The PDK used here is ASAP7 with modified .lib files: the timing, capacitance and power values were changed, while the .lef, .gds and wire RC files are unchanged. All results below are for the modified .lib, and differ from what the original PDK gives.

## src/rtl/sram_arbiter.sv

```systemverilog
// sram_arbiter: shares one single-port SRAM between two req/gnt/rvalid hosts.
// Ports: clk_i/rst_i clock and sync active-high reset; h_*_i/h_*_o per-host
// request, grant, command and response signals, index [h] selects host 0 or 1;
// ram_*_o/ram_rdata_i connect to the 1-cycle-latency RAM macro.
module sram_arbiter #(
  parameter int Aw = 11,
  parameter int Dw = 32,
  parameter bit RoundRobin = 1'b1
) (
  input  logic                clk_i,
  input  logic                rst_i,
  input  logic [1:0]          h_req_i,
  output logic [1:0]          h_gnt_o,
  input  logic [1:0]          h_we_i,
  input  logic [1:0][Aw-1:0]  h_addr_i,
  input  logic [1:0][Dw-1:0]  h_wdata_i,
  input  logic [1:0][Dw-1:0]  h_wmask_i,
  output logic [1:0][Dw-1:0]  h_rdata_o,
  output logic [1:0]          h_rvalid_o,
  output logic                ram_req_o,
  output logic                ram_we_o,
  output logic [Aw-1:0]       ram_addr_o,
  output logic [Dw-1:0]       ram_wdata_o,
  output logic [Dw-1:0]       ram_wmask_o,
  input  logic [Dw-1:0]       ram_rdata_i
);
  logic r_last;
  logic r_rd_pend;
  logic r_rd_owner;
  logic w_sel;
  // A lone requester always wins; a conflict goes to the host not served last,
  // or to host 0 when round-robin is disabled.
  always_comb begin
    w_sel = (&h_req_i) ? (RoundRobin ? ~r_last : 1'b0) : h_req_i[1];
    ram_req_o = |h_req_i;
    h_gnt_o = {w_sel, ~w_sel} & {2{ram_req_o}};
    ram_we_o = ram_req_o & h_we_i[w_sel];
    ram_addr_o = ram_req_o ? h_addr_i[w_sel] : '0;
    ram_wdata_o = ram_req_o ? h_wdata_i[w_sel] : '0;
    ram_wmask_o = ram_req_o ? h_wmask_i[w_sel] : '0;
    h_rdata_o = {ram_rdata_i, ram_rdata_i};
    h_rvalid_o = {r_rd_owner, ~r_rd_owner} & {2{r_rd_pend & ~rst_i}};
  end
  always_ff @(posedge clk_i) begin
    if (rst_i) begin
      r_last <= 1'b1;
      r_rd_pend <= 1'b0;
      r_rd_owner <= 1'b0;
    end else begin
      if (ram_req_o) r_last <= w_sel;
      r_rd_pend <= ram_req_o & ~h_we_i[w_sel];
      r_rd_owner <= w_sel;
    end
  end
endmodule

```

## config.mk

```make
export PLATFORM = asap7
export DESIGN_NAME = sram_arbiter
export DESIGN_NICKNAME = d
export VERILOG_FILES = /design/src/rtl/sram_arbiter.sv
export SDC_FILE = /design/constraint.sdc
export NUM_CORES = 1
export LEC_CHECK = 0
export ABC_CLOCK_PERIOD_IN_PS = 150
export BC_NLDM_LIB_FILES = /design/modified/asap7sc7p5t_AO_RVT_FF_nldm_211120.lib /design/modified/asap7sc7p5t_INVBUF_RVT_FF_nldm_220122.lib /design/modified/asap7sc7p5t_OA_RVT_FF_nldm_211120.lib /design/modified/asap7sc7p5t_SIMPLE_RVT_FF_nldm_211120.lib /design/modified/asap7sc7p5t_SEQ_RVT_FF_nldm_220123.lib
export BUFFER_PORTS_ARGS = -buffer_cell BUFx2_ASAP7_75t_R
export CELL_PAD_IN_SITES_DETAIL_PLACEMENT = 2
export CELL_PAD_IN_SITES_GLOBAL_PLACEMENT = 2
export CORE_AREA = 2 2 15.7 15.9
export CORNER = BC
export CTS_BUF_LIST = BUFx2_ASAP7_75t_R BUFx4_ASAP7_75t_R BUFx8_ASAP7_75t_R
export CTS_CLUSTER_SIZE = 28
export DETAILED_ROUTE_END_ITERATION = 12
export DIE_AREA = 0 0 17.7 17.9
export MAX_ROUTING_LAYER = M5
export PLACE_DENSITY = 0.91
export SETUP_SLACK_MARGIN = 10.0
export SYNTH_ARGS = -nofsm -noshare
export SYNTH_HDL_FRONTEND = slang
export SYNTH_SLANG_ARGS = --single-unit
```

## constraint.sdc

```tcl
# times in ps, capacitances in fF
create_clock -name clk_i -period 150 [get_ports clk_i]
set_input_delay 15 -clock clk_i [delete_from_list [all_inputs] [get_ports clk_i]]
set_output_delay 15 -clock clk_i [all_outputs]
set_load 1 [all_outputs]
```

## asap7_excerpts/config.mk

```make
# Some lines of asap7/config.mk
# The design's config.mk overrides what is set with ?=.
export DONT_USE_CELLS          = *x1p*_ASAP7* *xp*_ASAP7*
export DONT_USE_CELLS          += SDF* ICG*
export PLACE_DENSITY ?= 0.60
export MIN_ROUTING_LAYER       ?= M2
export MIN_CLK_ROUTING_LAYER   ?= M4
export MAX_ROUTING_LAYER       ?= M7
```

## asap7_excerpts/tech.lef

```lef
# Some lines of asap7/lef/asap7_tech_1x_201209.lef
LAYER M2
  TYPE ROUTING ;
  DIRECTION HORIZONTAL ;
  WIDTH 0.018 ;
  PITCH 0.045 0.036 ;
END M2
LAYER M3
  TYPE ROUTING ;
  DIRECTION VERTICAL ;
  PITCH 0.036 ;
  WIDTH 0.018 ;
END M3
LAYER M4
  TYPE ROUTING ;
  DIRECTION HORIZONTAL ;
  PITCH 0.048 ;
  WIDTH 0.024 ;
END M4
LAYER M5
  TYPE ROUTING ;
  DIRECTION VERTICAL ;
  PITCH 0.048 ;
  WIDTH 0.024 ;
END M5
LAYER M6
  TYPE ROUTING ;
  DIRECTION HORIZONTAL ;
  PITCH 0.064 ;
  WIDTH 0.032 ;
END M6
LAYER M7
  TYPE ROUTING ;
  DIRECTION VERTICAL ;
  PITCH 0.064 ;
  WIDTH 0.032 ;
  TYPE ROUTING ;
  DIRECTION VERTICAL ;
END M7
# Some lines of asap7/lef/asap7sc7p5t_28_R_1x_220121a.lef
SITE asap7sc7p5t
  CLASS CORE ;
  SIZE 0.054 BY 0.270 ;
END asap7sc7p5t
```

## asap7_excerpts/setRC.tcl

```tcl
# Some lines of asap7/setRC.tcl
# kohm/um and fF/um, for estimates until the routed wires are extracted.
set_layer_rc -layer M2 -resistance 4.62311E-02 -capacitance 1.84542E-01
set_layer_rc -layer M3 -resistance 3.63251E-02 -capacitance 1.53955E-01
set_layer_rc -layer M4 -resistance 2.03083E-02 -capacitance 1.89434E-01
set_layer_rc -layer M5 -resistance 1.93005E-02 -capacitance 1.71593E-01
set_layer_rc -layer M6 -resistance 1.18619E-02 -capacitance 1.76146E-01
set_layer_rc -layer M7 -resistance 1.25311E-02 -capacitance 1.47030E-01
set_wire_rc -signal -resistance 3.23151E-02 -capacitance 1.73323E-01
set_wire_rc -clock -resistance 5.13971E-02 -capacitance 1.44549E-01
```

## asap7_excerpts/modified/cells.lib

```liberty
/* modified .lib (not the original values) */
/* An excerpt, not the whole library; the values are the modified ones that the flow read. Cells:
   for some kinds of gate, the type with the most instances after synthesis of the first run. Some
   cells of the worst setup path after synthesis of the first run are included. Delay tables are
   given for some arcs of that path, cut to the rows and columns near its slews and loads. Where
   several tables fit an arc's edges, the slowest sets its delay; tables that set no delay on this
   path are left out. Further tables are examples, with their first few index points only. All files
   have the units and conditions of the first. Everything else is left out. */
/* /design/modified/asap7sc7p5t_AO_RVT_FF_nldm_211120.lib (modified) */
library (asap7sc7p5t_AO_RVT_FF_nldm_211120) {
  delay_model : table_lookup;
  capacitive_load_unit (1,ff);
  leakage_power_unit : "1pW";
  time_unit : "1ps";
  voltage_unit : "1V";
  nom_voltage : 0.77;
  lu_table_template (delay_template_7x7_x1) {
    variable_1 : input_net_transition;
    variable_2 : total_output_net_capacitance;
  }
  power_lut_template (power_template_7x7_x1) {
    variable_1 : input_transition_time;
    variable_2 : total_output_net_capacitance;
  }
  cell (AO22x1_ASAP7_75t_R) {
    area : 0.13122;
    leakage_power () {
      value : 51.0331;
    }
    pin (Y) {
      direction : output;
      function : "(A1 * A2) + (B1 * B2)";
      internal_power () {
        related_pin : "B2";
        when : "(!A1 * !A2 * B1)";
        rise_power (power_template_7x7_x1) {
          index_1 ("5, 10, 20");
          index_2 ("0.72, 1.44");
          values ( \
            "0.14008, 0.145808", \
            "0.135327, 0.140721", \
            "0.131117, 0.134724" \
          );
        }
      }
    }
    pin (A1) {
      direction : input;
      capacitance : 0.485692;
      rise_capacitance : 0.485692;
      fall_capacitance : 0.485418;
    }
    pin (A2) {
      direction : input;
      capacitance : 0.527779;
      rise_capacitance : 0.521299;
      fall_capacitance : 0.527779;
    }
    pin (B1) {
      direction : input;
      capacitance : 0.514199;
      rise_capacitance : 0.514199;
      fall_capacitance : 0.508124;
    }
    pin (B2) {
      direction : input;
      capacitance : 0.545371;
      rise_capacitance : 0.545371;
      fall_capacitance : 0.544696;
    }
  }
  cell (AO22x2_ASAP7_75t_R) {
    area : 0.1458;
    pin (Y) {
      direction : output;
      function : "(A1 * A2) + (B1 * B2)";
      timing () {
        related_pin : "A2";
        timing_sense : positive_unate;
        timing_type : combinational;
        when : "(A1 * !B1 * B2)";
        cell_fall (delay_template_7x7_x1) {
          index_1 ("5, 10, 20");
          index_2 ("1.44, 2.88");
          values ( \
            "10.6246, 12.0582", \
            "11.2739, 12.7029", \
            "12.563, 13.9869" \
          );
        }
      }
    }
    pin (A1) {
      direction : input;
      capacitance : 0.670064;
      rise_capacitance : 0.670064;
      fall_capacitance : 0.669646;
    }
    pin (A2) {
      direction : input;
      capacitance : 0.728258;
      rise_capacitance : 0.719557;
      fall_capacitance : 0.728258;
    }
    pin (B1) {
      direction : input;
      capacitance : 0.712976;
      rise_capacitance : 0.712976;
      fall_capacitance : 0.704149;
    }
    pin (B2) {
      direction : input;
      capacitance : 0.759056;
      rise_capacitance : 0.759056;
      fall_capacitance : 0.759014;
    }
  }
}
/* /design/modified/asap7sc7p5t_INVBUF_RVT_FF_nldm_220122.lib (modified) */
library (asap7sc7p5t_INVBUF_RVT_FF_nldm_211120) {
  lu_table_template (delay_template_7x7_x1) {
    variable_1 : input_net_transition;
    variable_2 : total_output_net_capacitance;
  }
  power_lut_template (power_template_7x7_x1) {
    variable_1 : input_transition_time;
    variable_2 : total_output_net_capacitance;
  }
  cell (BUFx2_ASAP7_75t_R) {
    area : 0.0729;
    leakage_power () {
      value : 62.6246;
    }
    pin (Y) {
      direction : output;
      function : "A";
      internal_power () {
        related_pin : "A";
        rise_power (power_template_7x7_x1) {
          index_1 ("5, 10");
          index_2 ("1.44, 2.88");
          values ( \
            "0.326695, 0.341604", \
            "0.316916, 0.329898" \
          );
        }
      }
    }
    pin (A) {
      direction : input;
      capacitance : 0.611665;
      rise_capacitance : 0.611665;
      fall_capacitance : 0.611308;
    }
  }
  cell (BUFx6f_ASAP7_75t_R) {
    area : 0.1458;
    pin (Y) {
      direction : output;
      function : "A";
      timing () {
        related_pin : "A";
        timing_sense : positive_unate;
        timing_type : combinational;
        cell_fall (delay_template_7x7_x1) {
          index_1 ("5, 10, 20");
          index_2 ("2.88, 5.76, 11.52");
          values ( \
            "8.39671, 9.57096, 11.5443", \
            "9.62287, 10.7886, 12.7764", \
            "11.8372, 13.021, 14.9724" \
          );
        }
      }
    }
    pin (A) {
      direction : input;
      capacitance : 1.41315;
      rise_capacitance : 1.41315;
      fall_capacitance : 1.4094;
    }
  }
  cell (INVx1_ASAP7_75t_R) {
    area : 0.04374;
    leakage_power () {
      value : 36.204;
    }
    pin (Y) {
      direction : output;
      function : "!A";
      timing () {
        related_pin : "A";
        timing_sense : negative_unate;
        timing_type : combinational;
        cell_rise (delay_template_7x7_x1) {
          index_1 ("5, 10, 20");
          index_2 ("0.72, 1.44, 2.88");
          values ( \
            "2.93439, 4.05016, 6.235", \
            "3.76945, 5.00027, 7.17527", \
            "4.95121, 6.58612, 9.16235" \
          );
        }
      }
    }
    pin (A) {
      direction : input;
      capacitance : 0.656367;
      rise_capacitance : 0.656331;
      fall_capacitance : 0.656367;
    }
  }
}
/* /design/modified/asap7sc7p5t_OA_RVT_FF_nldm_211120.lib (modified) */
library (asap7sc7p5t_OA_RVT_FF_nldm_211120) {
  lu_table_template (delay_template_7x7_x1) {
    variable_1 : input_net_transition;
    variable_2 : total_output_net_capacitance;
  }
  cell (OA21x2_ASAP7_75t_R) {
    area : 0.10206;
    pin (Y) {
      direction : output;
      function : "(A1 * B) + (A2 * B)";
      timing () {
        related_pin : "A1";
        timing_sense : positive_unate;
        timing_type : combinational;
        cell_fall (delay_template_7x7_x1) {
          index_1 ("20, 40");
          index_2 ("1.44, 2.88, 5.76");
          values ( \
            "16.0012, 17.9547, 21.1861", \
            "18.7474, 20.7644, 24.0978" \
          );
        }
      }
    }
    pin (A1) {
      direction : input;
      capacitance : 0.760579;
      rise_capacitance : 0.750448;
      fall_capacitance : 0.760579;
    }
    pin (A2) {
      direction : input;
      capacitance : 0.797643;
      rise_capacitance : 0.797643;
      fall_capacitance : 0.797558;
    }
    pin (B) {
      direction : input;
      capacitance : 0.782675;
      rise_capacitance : 0.782675;
      fall_capacitance : 0.77398;
    }
  }
  cell (OAI21x1_ASAP7_75t_R) {
    area : 0.11664;
    leakage_power () {
      value : 94.3218;
    }
    pin (Y) {
      direction : output;
      function : "(!A1 * !A2) + (!B)";
    }
    pin (A1) {
      direction : input;
      capacitance : 1.52423;
      rise_capacitance : 1.52423;
      fall_capacitance : 1.50665;
    }
    pin (A2) {
      direction : input;
      capacitance : 1.32707;
      rise_capacitance : 1.32546;
      fall_capacitance : 1.32707;
    }
    pin (B) {
      direction : input;
      capacitance : 1.69603;
      rise_capacitance : 1.69527;
      fall_capacitance : 1.69603;
    }
  }
}
/* /design/modified/asap7sc7p5t_SIMPLE_RVT_FF_nldm_211120.lib (modified) */
library (asap7sc7p5t_SIMPLE_RVT_FF_nldm_250407) {
  lu_table_template (delay_template_7x7) {
    variable_1 : input_net_transition;
    variable_2 : total_output_net_capacitance;
  }
  cell (AND2x2_ASAP7_75t_R) {
    area : 0.08748;
    cell_leakage_power : 110.581;
    leakage_power () {
      value : 110.581;
    }
    pin (Y) {
      direction : output;
      function : "(A * B)";
      timing () {
        related_pin : "A";
        timing_sense : positive_unate;
        timing_type : combinational;
        cell_rise (delay_template_7x7) {
          index_1 ("5, 10, 20");
          index_2 ("1.44, 2.88");
          values ( \
            "9.96866, 11.6756", \
            "10.634, 12.3393", \
            "11.8215, 13.5359" \
          );
        }
      }
    }
    pin (A) {
      direction : input;
      capacitance : 0.644701;
      rise_capacitance : 0.644701;
      fall_capacitance : 0.631829;
    }
    pin (B) {
      direction : input;
      capacitance : 0.657793;
      rise_capacitance : 0.656798;
      fall_capacitance : 0.657793;
    }
  }
  cell (NOR2x1_ASAP7_75t_R) {
    area : 0.08748;
    cell_leakage_power : 38.0745;
    leakage_power () {
      value : 38.0745;
    }
    pin (Y) {
      direction : output;
      function : "(!A * !B)";
      timing () {
        related_pin : "A";
        timing_sense : negative_unate;
        timing_type : combinational;
        cell_rise (delay_template_7x7) {
          index_1 ("5, 10, 20");
          index_2 ("0.72, 1.44");
          values ( \
            "5.28561, 6.75721", \
            "6.23502, 7.75359", \
            "7.45817, 9.26872" \
          );
        }
      }
    }
    pin (A) {
      direction : input;
      capacitance : 0.958707;
      rise_capacitance : 0.92642;
      fall_capacitance : 0.958707;
    }
    pin (B) {
      direction : input;
      capacitance : 0.971687;
      rise_capacitance : 0.971687;
      fall_capacitance : 0.969962;
    }
  }
  cell (OR2x2_ASAP7_75t_R) {
    area : 0.08748;
    cell_leakage_power : 128.159;
    leakage_power () {
      value : 128.159;
    }
    pin (Y) {
      direction : output;
      function : "(A) + (B)";
      timing () {
        related_pin : "A";
        timing_sense : positive_unate;
        timing_type : combinational;
        cell_rise (delay_template_7x7) {
          index_1 ("5, 10, 20");
          index_2 ("1.44, 2.88");
          values ( \
            "10.2843, 11.9801", \
            "11.408, 13.0994", \
            "13.5258, 15.2172" \
          );
        }
      }
    }
    pin (A) {
      direction : input;
      capacitance : 0.574119;
      rise_capacitance : 0.561511;
      fall_capacitance : 0.574119;
    }
    pin (B) {
      direction : input;
      capacitance : 0.572042;
      rise_capacitance : 0.572042;
      fall_capacitance : 0.571471;
    }
  }
}
/* /design/modified/asap7sc7p5t_SEQ_RVT_FF_nldm_220123.lib (modified) */
library (asap7sc7p5t_SEQ_RVT_FF_nldm_220123) {
  lu_table_template (delay_template_7x7) {
    variable_1 : input_net_transition;
    variable_2 : total_output_net_capacitance;
  }
  power_lut_template (passive_power_template_7x1) {
    variable_1 : input_transition_time;
  }
  cell (DFFHQNx1_ASAP7_75t_R) {
    area : 0.2916;
    leakage_power () {
      value : 158.233;
    }
    pin (QN) {
      direction : output;
      function : "IQN";
      timing () {
        related_pin : "CLK";
        timing_sense : non_unate;
        timing_type : rising_edge;
        cell_fall (delay_template_7x7) {
          index_1 ("5, 10, 20");
          index_2 ("2.88, 5.76, 11.52");
          values ( \
            "27.0176, 32.7766, 42.382", \
            "28.0117, 33.7701, 43.366", \
            "29.7732, 35.5334, 45.149" \
          );
        }
      }
    }
    pin (CLK) {
      direction : input;
      capacitance : 0.589871;
      rise_capacitance : 0.584717;
      fall_capacitance : 0.589871;
      internal_power () {
        when : "(!D * !QN)";
        fall_power (passive_power_template_7x1) {
          index_1 ("5, 10");
          values ( \
            "1.1971, 1.18744" \
          );
        }
      }
    }
    pin (D) {
      direction : input;
      capacitance : 0.702125;
      rise_capacitance : 0.702125;
      fall_capacitance : 0.699759;
    }
    ff (IQN,IQNN) {
      clocked_on : "CLK";
      next_state : "!D";
    }
  }
}
```

The following results are with the modified .lib, not the original.
# Cells and area after synthesis of the first run, for the excerpt's cell types
synth_cell_usage:
  columns: ["lib_cell", "n", "area_um2"]
  rows:
  - ["BUFx2", 76, 5.540]
  - ["AO22x1", 65, 8.529]
  - ["AO22x2", 11, 1.604]
  - ["INVx1", 4, 0.175]
  - ["DFFHQNx1", 3, 0.875]
  - ["BUFx6f", 1, 0.146]
  - ["OAI21x1", 1, 0.117]
  - ["OA21x2", 1, 0.102]
  - ["AND2x2", 1, 0.087]
  - ["NOR2x1", 1, 0.087]
  - ["OR2x2", 1, 0.087]
  - ["types not in the excerpt (8)", 10, 1.079]
  - ["all cells", 175, 18.429]

# Slew, load and delay along the worst setup path after synthesis of the first run
# OpenSTA, ideal clock, no wires.
synth_launch:
  kind: "register to output"
  launch_clock_arrival_ps: 0.0
synth_arcs:
  columns: ["lib_cell", "arc", "edges", "input_transition_ps", "output_load_fF", "arc_delay_ps", "t_out_ps"]
  rows:
  - ["DFFHQNx1", "CLK->QN", "rise->fall", 0.0, 4.43, 29.1, 29.1]
  - ["OA21x2", "A1->Y", "fall->fall", 20.8, 5.20, 20.7, 49.8]
  - ["BUFx6f", "A->Y", "fall->fall", 13.7, 7.58, 12.2, 62.0]
  - ["BUFx12f", "A->Y", "fall->fall", 7.2, 7.28, 9.7, 71.7]
  - ["AO22x2", "A2->Y", "fall->fall", 5.2, 1.00, 10.2, 81.9]
synth_path_end:
  t_arrival_ps: 81.9
  t_required_ps: 135.0
  slack_ps: 53.1

The following results are with the modified .lib, not the original.
==> impl_metrics.tcl, run 1 <==
set metrics [dict create \
    status "completed" \
    cts_tree "done" \
    clk_pin_slew_ps 5 \
    pin_count 333 \
    final_antenna_net_count 0 \
    cp_cell_sequence "AOI21x1, BUFx4f, AO22x2, BUFx2" \
    synth_cell_types 19 \
    rsz0062_at_grt "false" \
    fp-row-count 50 \
    r2r_end "r_rd_pend$_SDFF_PP0_" \
    syn_area_per_cell_sq_um 0.1053 \
    clock-sinks 3 \
    syn-num-nets 363 \
    synthSimpleGateAreaFrac_pct 2.373 \
    drt-total-wl_mm 1.419 \
    finalCritPeriodShare_pct 93.04 \
    route.detailed.drc 0 \
    die_h_um 17.90 \
    grtUsageTotal_pct 6.552 \
    fillers 951 \
    whs_ps 4.077 \
    synth_fa_ha_area_share_pct 0 \
    setup_tns_ps 0 \
    place.gp.congestion 0.6355 \
    power_density_nw_per_um2 15740 \
    fin_nets 529 \
    critPathMaxFanout 47 \
    min_period_ps 139.6 \
    cp-start-kind "flop" \
    synth_comb_area_leader "compound AO/OA/AOI/OAI gates" \
    ff2ff_path_depth 3 \
    grt_use_m2_pct 8.964 \
    cts_buffers 3 \
    synthTopCellsByArea "AO22x1, BUFx2, AO22x2" \
    arrival_ps 125 \
    start_util_pct 10.03 \
    m2_length_um 463 \
    grt_pass1_wl_mm 1.887 \
    yosysTopAreaCellShare_pct 46.28 \
    rr_startpoint "r_last$_SDFFE_PP1P_" \
    synth_warnings 1 \
    syn_to_final_growth_pct 82.20 \
    fmax_ghz 7.165 \
    num_vias 2560 \
    m3_usage_pct 8.538 \
    dieWidth_um 17.70 \
    synth_compound_area_share_pct 57.91 \
    p_leak_uw 0.01172 \
    grt.busiest_layer "M2" \
    drt_iter0_drc 5 \
    hold_viol 0 \
    ys_seq_area_share_pct 4.747 \
    crit_required_ps 135 \
    wl_m3_um 527 \
    cpPeakStageDelay_ps 30 \
    dieArea_sq_um 316.8 \
    slew-limit-headroom_pct 76.98 \
    vdd_ir_drop_max_uv 1940 \
    finalSetupViolations 0 \
    core-area_sq_um 183.7 \
    crit_type "reg2out" \
    drv_cap 0 \
    grt_pass1_vias 2678 \
    via_per_inst 5.818 \
    yosys_register_bits 3 \
    synthCells 175 \
    wl_m4_um 260 \
    cts.path.max_buffers 2 \
    reg2reg_slack_ps 62 \
    antenna_cells 0 \
    min_path_cells 3 \
    cts-htree-levels 1 \
    grt_max_degree 48 \
    yosys.area_share.xor_xnor_pct 0 \
    dr.pass1.iters 2 \
    slowest_stage "DFFHQNx2" \
    root_buffer "BUFx4" \
    hold_end "r_rd_pend$_SDFF_PP0_" \
    hpwl_mm 1.318 \
    tightest_slew_ps 73.67 \
    clock_latency_ps 23 \
    cp-end-kind "primary output" \
    min_path_type "in2reg" \
    synth_area_sq_um 18.43 \
    numPortBuffers 236 \
    drv_slew 0 \
    synth_top_area_cell "AO22x1" \
    wire_per_inst_um 3.225 \
    hold_buffers 0 \
    grt_use_m4_pct 4.519 \
    p_total_uw 528.6 \
    hp-start "h_we_i[1]" \
    skew_ps 0.05409 \
    finish.utilization_pct 18.28 \
    grt-ovfl-total 0 \
    drive_gt1_share_pct 77.65 \
]
==> state kept, by name, summed over array words and instances, names as in the netlist <==
name,flops
r_rd_owner,1
r_rd_pend,1
r_last,1
==> Yosys cell counts <==
cell type	n
OA21x2	1
AO22x1	65
AOI21x1	1
BUFx6f	1
AND3x1	1
BUFx3	3
AO22x2	11
BUFx2	76
BUFx12f	1
INVx2	1
INVx1	4
NOR2x1	1
AND2x2	1
OR2x2	1
AO32x1	1
DFFHQNx1	3
OR3x1	1
AO21x1	1
OAI21x1	1
==> area by class of cell <==
| class | instances | area [sq um] | share of cell area [%] |
|---|---|---|---|
| flip-flops and latches | 3 | 0.8894 | 2.649 |
| inverters | 5 | 0.2333 | 0.6947 |
| clock buffers | 4 | 0.3791 | 1.129 |
| multi-input cells | 86 | 11.14 | 33.17 |
| well taps | 100 | 2.916 | 8.684 |
| repair buffers | 242 | 18.02 | 53.67 |
==> critical path, delay by kind of cell, from the launching register on <==
family / cells / cell delay [ps]
buffers and inverters: 2 / 24
flip-flops: 1 / 30
AO/OA/AOI/OAI: 2 / 26
==> routing by layer <==
metal  share of wire [%]  vias to the layer above
M1                     -                      929
M2                    33                     1149
M3                    37                      290
M4                    18                      192
M5                    12                        0
M6                     0                        0
M7                     0                        -
==> cell usage in the layout (no fill, tap or decap) <==
master	instances
OAI21x1	1
AOI21x1	1
AO21x1	1
DFFHQNx1	2
AO22x2	13
BUFx6f	1
BUFx12f	1
OA21x2	1
BUFx2	237
DFFHQNx2	1
INVx1	4
BUFx3	2
OR3x1	1
INVx2	1
BUFx4f	2
NOR2x1	1
AND3x1	1
BUFx4	3
AO22x1	63
OR2x2	1
AND2x2	1
AO32x1	1
==> logic make-up after synthesis <==
logic type,Yosys count
DFF,3
buffers and inverters,86
AOI/OAI and AO/OA,81
and+or+nand+nor,5
==> worst max-delay path by stage <==
stage                     cells past startpoint               to  slack, ps                 from
after floorplan                               4  ram_wmask_o[13]         53  r_last$_SDFFE_PP1P_
after global placement                        4  ram_wdata_o[24]         36  r_last$_SDFFE_PP1P_
after detailed placement                      4   ram_wmask_o[4]         34  r_last$_SDFFE_PP1P_
after CTS                                     4   ram_wdata_o[9]         10  r_last$_SDFFE_PP1P_
after global routing                          4  ram_wdata_o[24]         11  r_last$_SDFFE_PP1P_
final                                         4  ram_wdata_o[24]         10  r_last$_SDFFE_PP1P_
==> metrics by stage <==
| step | cells | area, sq um | setup slack (ps) |
|---|---|---|---|
| floorplan | 175 | 18.43 | 53.09 |
| finish | 440 | 33.58 | 10.44 |
| detailed placement | 434 | 32.75 | 34.05 |
| global route | 440 | 33.58 | 10.77 |
| CTS | 438 | 33.15 | 10.20 |
| global placement | 434 | 32.75 | 36.47 |
==> report_power, final <==
part	total (uW)	leakage [uW]	internal (uW)	switching, uW
Sequential	56.1	0.000515	54.3	1.89
Clock	98.9	0.000196	81.2	17.7
Combinational	374	0.0110	252	122
Total	529	0.0117	387	141
==> what timing repair did <==
item                                   4_1_cts  5_1_grt
setup buffers                                0        1
endpoints found under the hold margin        0        0
gates resized for setup                      1       10
pin swaps                                    0        2
setup endpoints to repair                   11       48
cloned                                       0        1
(Power assumes the default switching activity.)
==> inputs of run 2 (changes only) <==
BUFFER_PORTS_ARGS = -buffer_cell BUFx4_ASAP7_75t_R   (was -buffer_cell BUFx2_ASAP7_75t_R)
PLACE_DENSITY = unset   (was 0.91)
PLACE_DENSITY_LB_ADDON = 0.1   (was unset)
SKIP_LAST_GASP = 1   (was unset)
The following results are with the modified .lib, not the original.
==> impl_metrics.tcl, run 2 (synthesis results as in run 1) <==
set metrics [dict create \
    status "completed" \
    drt-total-wl_mm 1.324 \
    hold_buffers 0 \
    cp-start-kind "flop" \
    wl_m4_um 303 \
    slew-limit-headroom_pct 88.19 \
    syn_to_final_growth_pct 123.6 \
    pin_count 333 \
    final_antenna_net_count 0 \
    final_cell_mix "BUFx4, AO22x1, AO22x2" \
    slowest_stage "DFFHQNx2" \
    num_vias 2584 \
    hold_viol 0 \
    die_h_um 17.90 \
    vdd_ir_drop_max_uv 3927 \
    finish.utilization_pct 22.43 \
    core-area_sq_um 183.7 \
    crit_required_ps 135 \
    reg_top3 "r_last: 1 flops, r_rd_owner: 1 flops, r_rd_pend: 1 flops" \
    crit_type "reg2out" \
    numPortBuffers 236 \
    grtUsageTotal_pct 6.237 \
    hpwl_mm 1.191 \
    route.detailed.drc 0 \
    clock-sinks 3 \
    dr.pass1.iters 2 \
    grt_pass1_wl_mm 1.835 \
    fin_nets 534 \
    grt-ovfl-total 0 \
    antenna_cells 0 \
    critPathTopFamily "buffers and inverters" \
    wire_per_inst_um 2.975 \
    cp_cell_sequence "BUFx3, AOI21x1, BUFx3, BUFx3, AO22x1, BUFx4" \
    clk_pin_slew_ps 6 \
    cp-end-kind "primary output" \
    cts_tree "done" \
    start_util_pct 10.03 \
    fmax_ghz 7.246 \
    min_path_type "in2reg" \
    p_leak_uw 0.01750 \
    cpMostUsedCell "BUFx3" \
    wl_m3_um 435 \
    tightest_slew_ps 37.80 \
    drt_iter0_drc 31 \
    crit_buf_inv 4 \
    grt_max_degree 37 \
    min_period_ps 138.0 \
    m2_length_um 382 \
    rsz0062_at_grt "true" \
    via_per_inst 5.807 \
    skew_ps 0.3532 \
    place.gp.congestion 0.5819 \
    setup_tns_ps 0 \
    dieWidth_um 17.70 \
    power_density_nw_per_um2 16630 \
    drv_slew 0 \
    clock_latency_ps 23 \
    critPathMaxFanout 14 \
    finalCritPeriodShare_pct 92.00 \
    drv_cap 0 \
    finalSetupViolations 0 \
    cpPeakStageDelay_ps 26 \
    arrival_ps 123 \
    grt_pass1_vias 2692 \
    layout_commonest_cell "BUFx4" \
    root_buffer "BUFx4" \
    cts_buffers 3 \
    cts.path.max_buffers 2 \
    drive_gt1_share_pct 79.13 \
    dieArea_sq_um 316.8 \
    cts-htree-levels 1 \
    fp-row-count 50 \
]
-- run 2: cell count changes in the layout (fill, tap and decap cells not counted) --
cell and delta:
AO22x1 -4, AO22x2 +4, BUFx10 +2, BUFx2 -236
BUFx3 +3, BUFx4 +237, BUFx4f -2, BUFx6f +1
-- run 2: final timing paths --
path / to / slack (ps) / cells after the start / startpoint
hold / removal: r_rd_pend$_SDFF_PP0_ / 7 / 3 / h_we_i[1]
setup / recovery: ram_wmask_o[29] / 12 / 6 / r_last$_SDFFE_PP1P_
setup reg to reg: r_rd_pend$_SDFF_PP0_ / 63 / 4 / r_last$_SDFFE_PP1P_
hold reg to reg: r_last$_SDFFE_PP1P_ / 40 / 2 / r_last$_SDFFE_PP1P_
-- run 2: final cells by class --
class                           count  area [sq um]
Clock buffer                        4        0.3791
Fill cell                         923         142.5
Inverter                            5        0.2333
Multi-Input combinational cell     86         11.20
Sequential cell                     3        0.8894
Tap cell                          100         2.916
Timing Repair Buffer              247         25.59
-- run 2: what timing repair did --
action / CTS / global route
hold endpoints to repair: 0 / 0
gates resized for setup: 1 / 9
cloned: 0 / 1
endpoints found under the setup margin: 76 / 19
setup buffers: 3 / 2
pin swaps: 2 / 3
-- run 2: worst reg2reg max path: stages, from the launching register on --
cell	delay, ps
DFFHQNx2	26
BUFx3	12
AOI21x1	12
BUFx6f	15
AO32x1	15
-- run 2: per-layer routing --
| metal | GRT usage [%] | up-vias | part of all wire [%] |
|---|---|---|---|
| M1 | - | 939 | - |
| M2 | 7.689 | 1141 | 29 |
| M3 | 6.982 | 289 | 33 |
| M4 | 5.734 | 215 | 23 |
| M5 | 4.046 | 0 | 15 |
| M6 | - | 0 | 0 |
| M7 | - | - | 0 |
-- run 2: power by group --
| part | internal (uW) | switching (uW) |
|---|---|---|
| clock | 81.2 | 17.4 |
| sequential | 54.3 | 1.13 |
| combinational | 413 | 119 |
-- run 2: per-stage QoR --
| stage | instances | instance area [sq um] | total power [uW] | hold WS (ps) | worst slack (ps) |
|---|---|---|---|---|---|
| floorplan | 175 | 18.43 | 240.5 | 15.98 | 53.09 |
| global placement | 435 | 39.89 | 575.6 | 30.03 | 28.02 |
| detailed placement | 435 | 39.89 | 575.8 | 30.03 | 24.66 |
| CTS | 442 | 40.55 | 680.4 | 6.927 | 13.34 |
| global route | 445 | 41.20 | 707.7 | 7.080 | 7.501 |
| finish | 445 | 41.20 | 685.3 | 7.144 | 12.00 |
==> inputs of run 3 (changes only) <==
--- a/config.mk
+++ b/config.mk
@@ -22,2 +22,3 @@
 export SKIP_LAST_GASP = 1
+export SLEW_MARGIN = 20
 export SYNTH_ARGS = -nofsm -noshare
--- a/constraint.sdc
+++ b/constraint.sdc
@@ -4,2 +4,2 @@
 set_output_delay 15 -clock clk_i [all_outputs]
-set_load 1 [all_outputs]
+set_load 0.5 [all_outputs]
The following results are with the modified .lib, not the original.
==> impl_metrics.tcl, run 3 (synthesis results as in run 1) <==
set metrics [dict create \
    rsz0062_at_grt "false" \
    tightest_slew_ps 57.85 \
    drive_gt1_share_pct 77.29 \
    p_switching_uw 120.8 \
    hpwl_mm 1.177 \
    place.gp.congestion 0.5771 \
    drv_cap 0 \
    route.detailed.drc 0 \
    arrival_ps 120 \
    cts_buffers 3 \
    drv_slew 0 \
    fin_nets 528 \
    crit_required_ps 135 \
    switching_share_pct 18.50 \
    setup_tns_ps 0 \
    slew-limit-headroom_pct 81.92 \
    grt_pass1_vias 2660 \
    finish.utilization_pct 21.94 \
    cp-end-kind "primary output" \
    skew_ps 0.5717 \
    min_path_type "in2reg" \
    combPwrFrac_pct 76.3 \
    hold_viol 0 \
    pin_count 333 \
    p_leak_uw 0.01690 \
    clock_latency_ps 24 \
    cp-start-kind "flop" \
    finalCritPeriodShare_pct 89.92 \
    final_antenna_net_count 0 \
    via_per_inst 5.788 \
    finalSetupViolations 0 \
    dr.pass1.iters 4 \
    root_buffer "BUFx4" \
    hold_buffers 0 \
    reg_top3 "r_last: 1 flops, r_rd_owner: 1 flops, r_rd_pend: 1 flops" \
    intPower_uw 532.3 \
    clkPwrFrac_pct 15.2 \
    core-area_sq_um 183.7 \
    dieWidth_um 17.70 \
    fp-row-count 50 \
    layout_commonest_cell "BUFx4" \
    clock-sinks 3 \
    reg2reg_slack_ps 64 \
    vdd_ir_drop_max_uv 4103 \
    fillers 937 \
    min_period_ps 134.9 \
    cts-htree-levels 1 \
    grtUsageTotal_pct 6.195 \
    start_util_pct 10.03 \
    die_h_um 17.90 \
    critPathMaxFanout 56 \
    grt-ovfl-total 0 \
    placed_area_sq_um 39.75 \
    cts_tree "done" \
    antenna_cells 0 \
    final_cell_mix "BUFx4, AO22x1, AO22x2" \
    status "completed" \
    numPortBuffers 236 \
    cts.path.max_buffers 2 \
    drt_iter0_drc 32 \
    grt_pass1_wl_mm 1.817 \
    power_density_nw_per_um2 16210 \
    crit_type "reg2out" \
    grt_max_degree 57 \
    dieArea_sq_um 316.8 \
    clk_pin_slew_ps 6 \
    wire_per_inst_um 2.984 \
    p_seq_share_pct 8.5 \
    fmax_ghz 7.414 \
    design_area_sq_um 40.30 \
    syn_to_final_growth_pct 118.7 \
    num_vias 2541 \
    drt-total-wl_mm 1.310 \
]
## run 3: changes by cell type in the layout (fill, tap and decap cells not counted), sizes merged
cell	change
BUF	-6
## run 3: final cells by class
class	instances	area, sq um	area share (%)
Clock buffer	4	0.3791	0.9407
Inverter	5	0.2333	0.5789
Timing Repair Buffer	241	24.76	61.43
Tap cell	100	2.916	7.236
Multi-Input combinational cell	86	11.12	27.60
Sequential cell	3	0.8894	2.207
## run 3: critical path, cell delays in order, from the launching register on
cell and delay, ps:
DFFHQNx2 29, OA21x2 16, BUFx10 17, AO22x1 13
BUFx4 13
## run 3: metrics by stage
stage	setup slack, ps	std cells	hold WS, ps	total power (uW)
6_report	15.13	439	6.535	653.2
5_1_grt	10.13	439	6.619	676.2
4_1_cts	11.31	438	5.408	660.1
3_5_place_dp	32.95	434	30.02	558.9
3_3_place_gp	33.99	434	30.02	558.7
2_1_floorplan	53.58	175	15.98	219.7
## run 3: final timing paths
kind | cells past startpoint | start | endpoint
min | 2 | h_req_i[1] | r_last$_SDFFE_PP1P_
max reg2reg | 3 | r_last$_SDFFE_PP1P_ | r_rd_pend$_SDFF_PP0_
max | 4 | r_last$_SDFFE_PP1P_ | ram_wdata_o[22]
min reg2reg | 2 | r_last$_SDFFE_PP1P_ | r_last$_SDFFE_PP1P_
## run 3: layer usage
metal / share of wire (%) / track usage, % / up-vias / wire length (um)
M7: 0 / - / - / 0
M6: 0 / - / 0 / 0
M5: 16 / 4.210 / 0 / 210
M4: 20 / 4.896 / 222 / 267
M3: 33 / 6.879 / 289 / 427
M2: 31 / 8.247 / 1103 / 405
M1: - / - / 927 / -
## run 3: power by group through the flow
stage                     clock, uW  sequential, uW  combinational (uW)
after floorplan                   0            56.5                 163
after global routing            103            56.0                 518
after global placement            0            56.5                 502
after detailed placement          0            56.7                 502
final                          99.1            55.8                 498
after CTS                      99.8            55.9                 504
## run 3: repair_timing
item	4_1_cts	5_1_grt
setup buffers	0	1
pin swaps	0	1
hold endpoints to repair	0	0
endpoints found under the setup margin	21	63
resized for setup	1	2
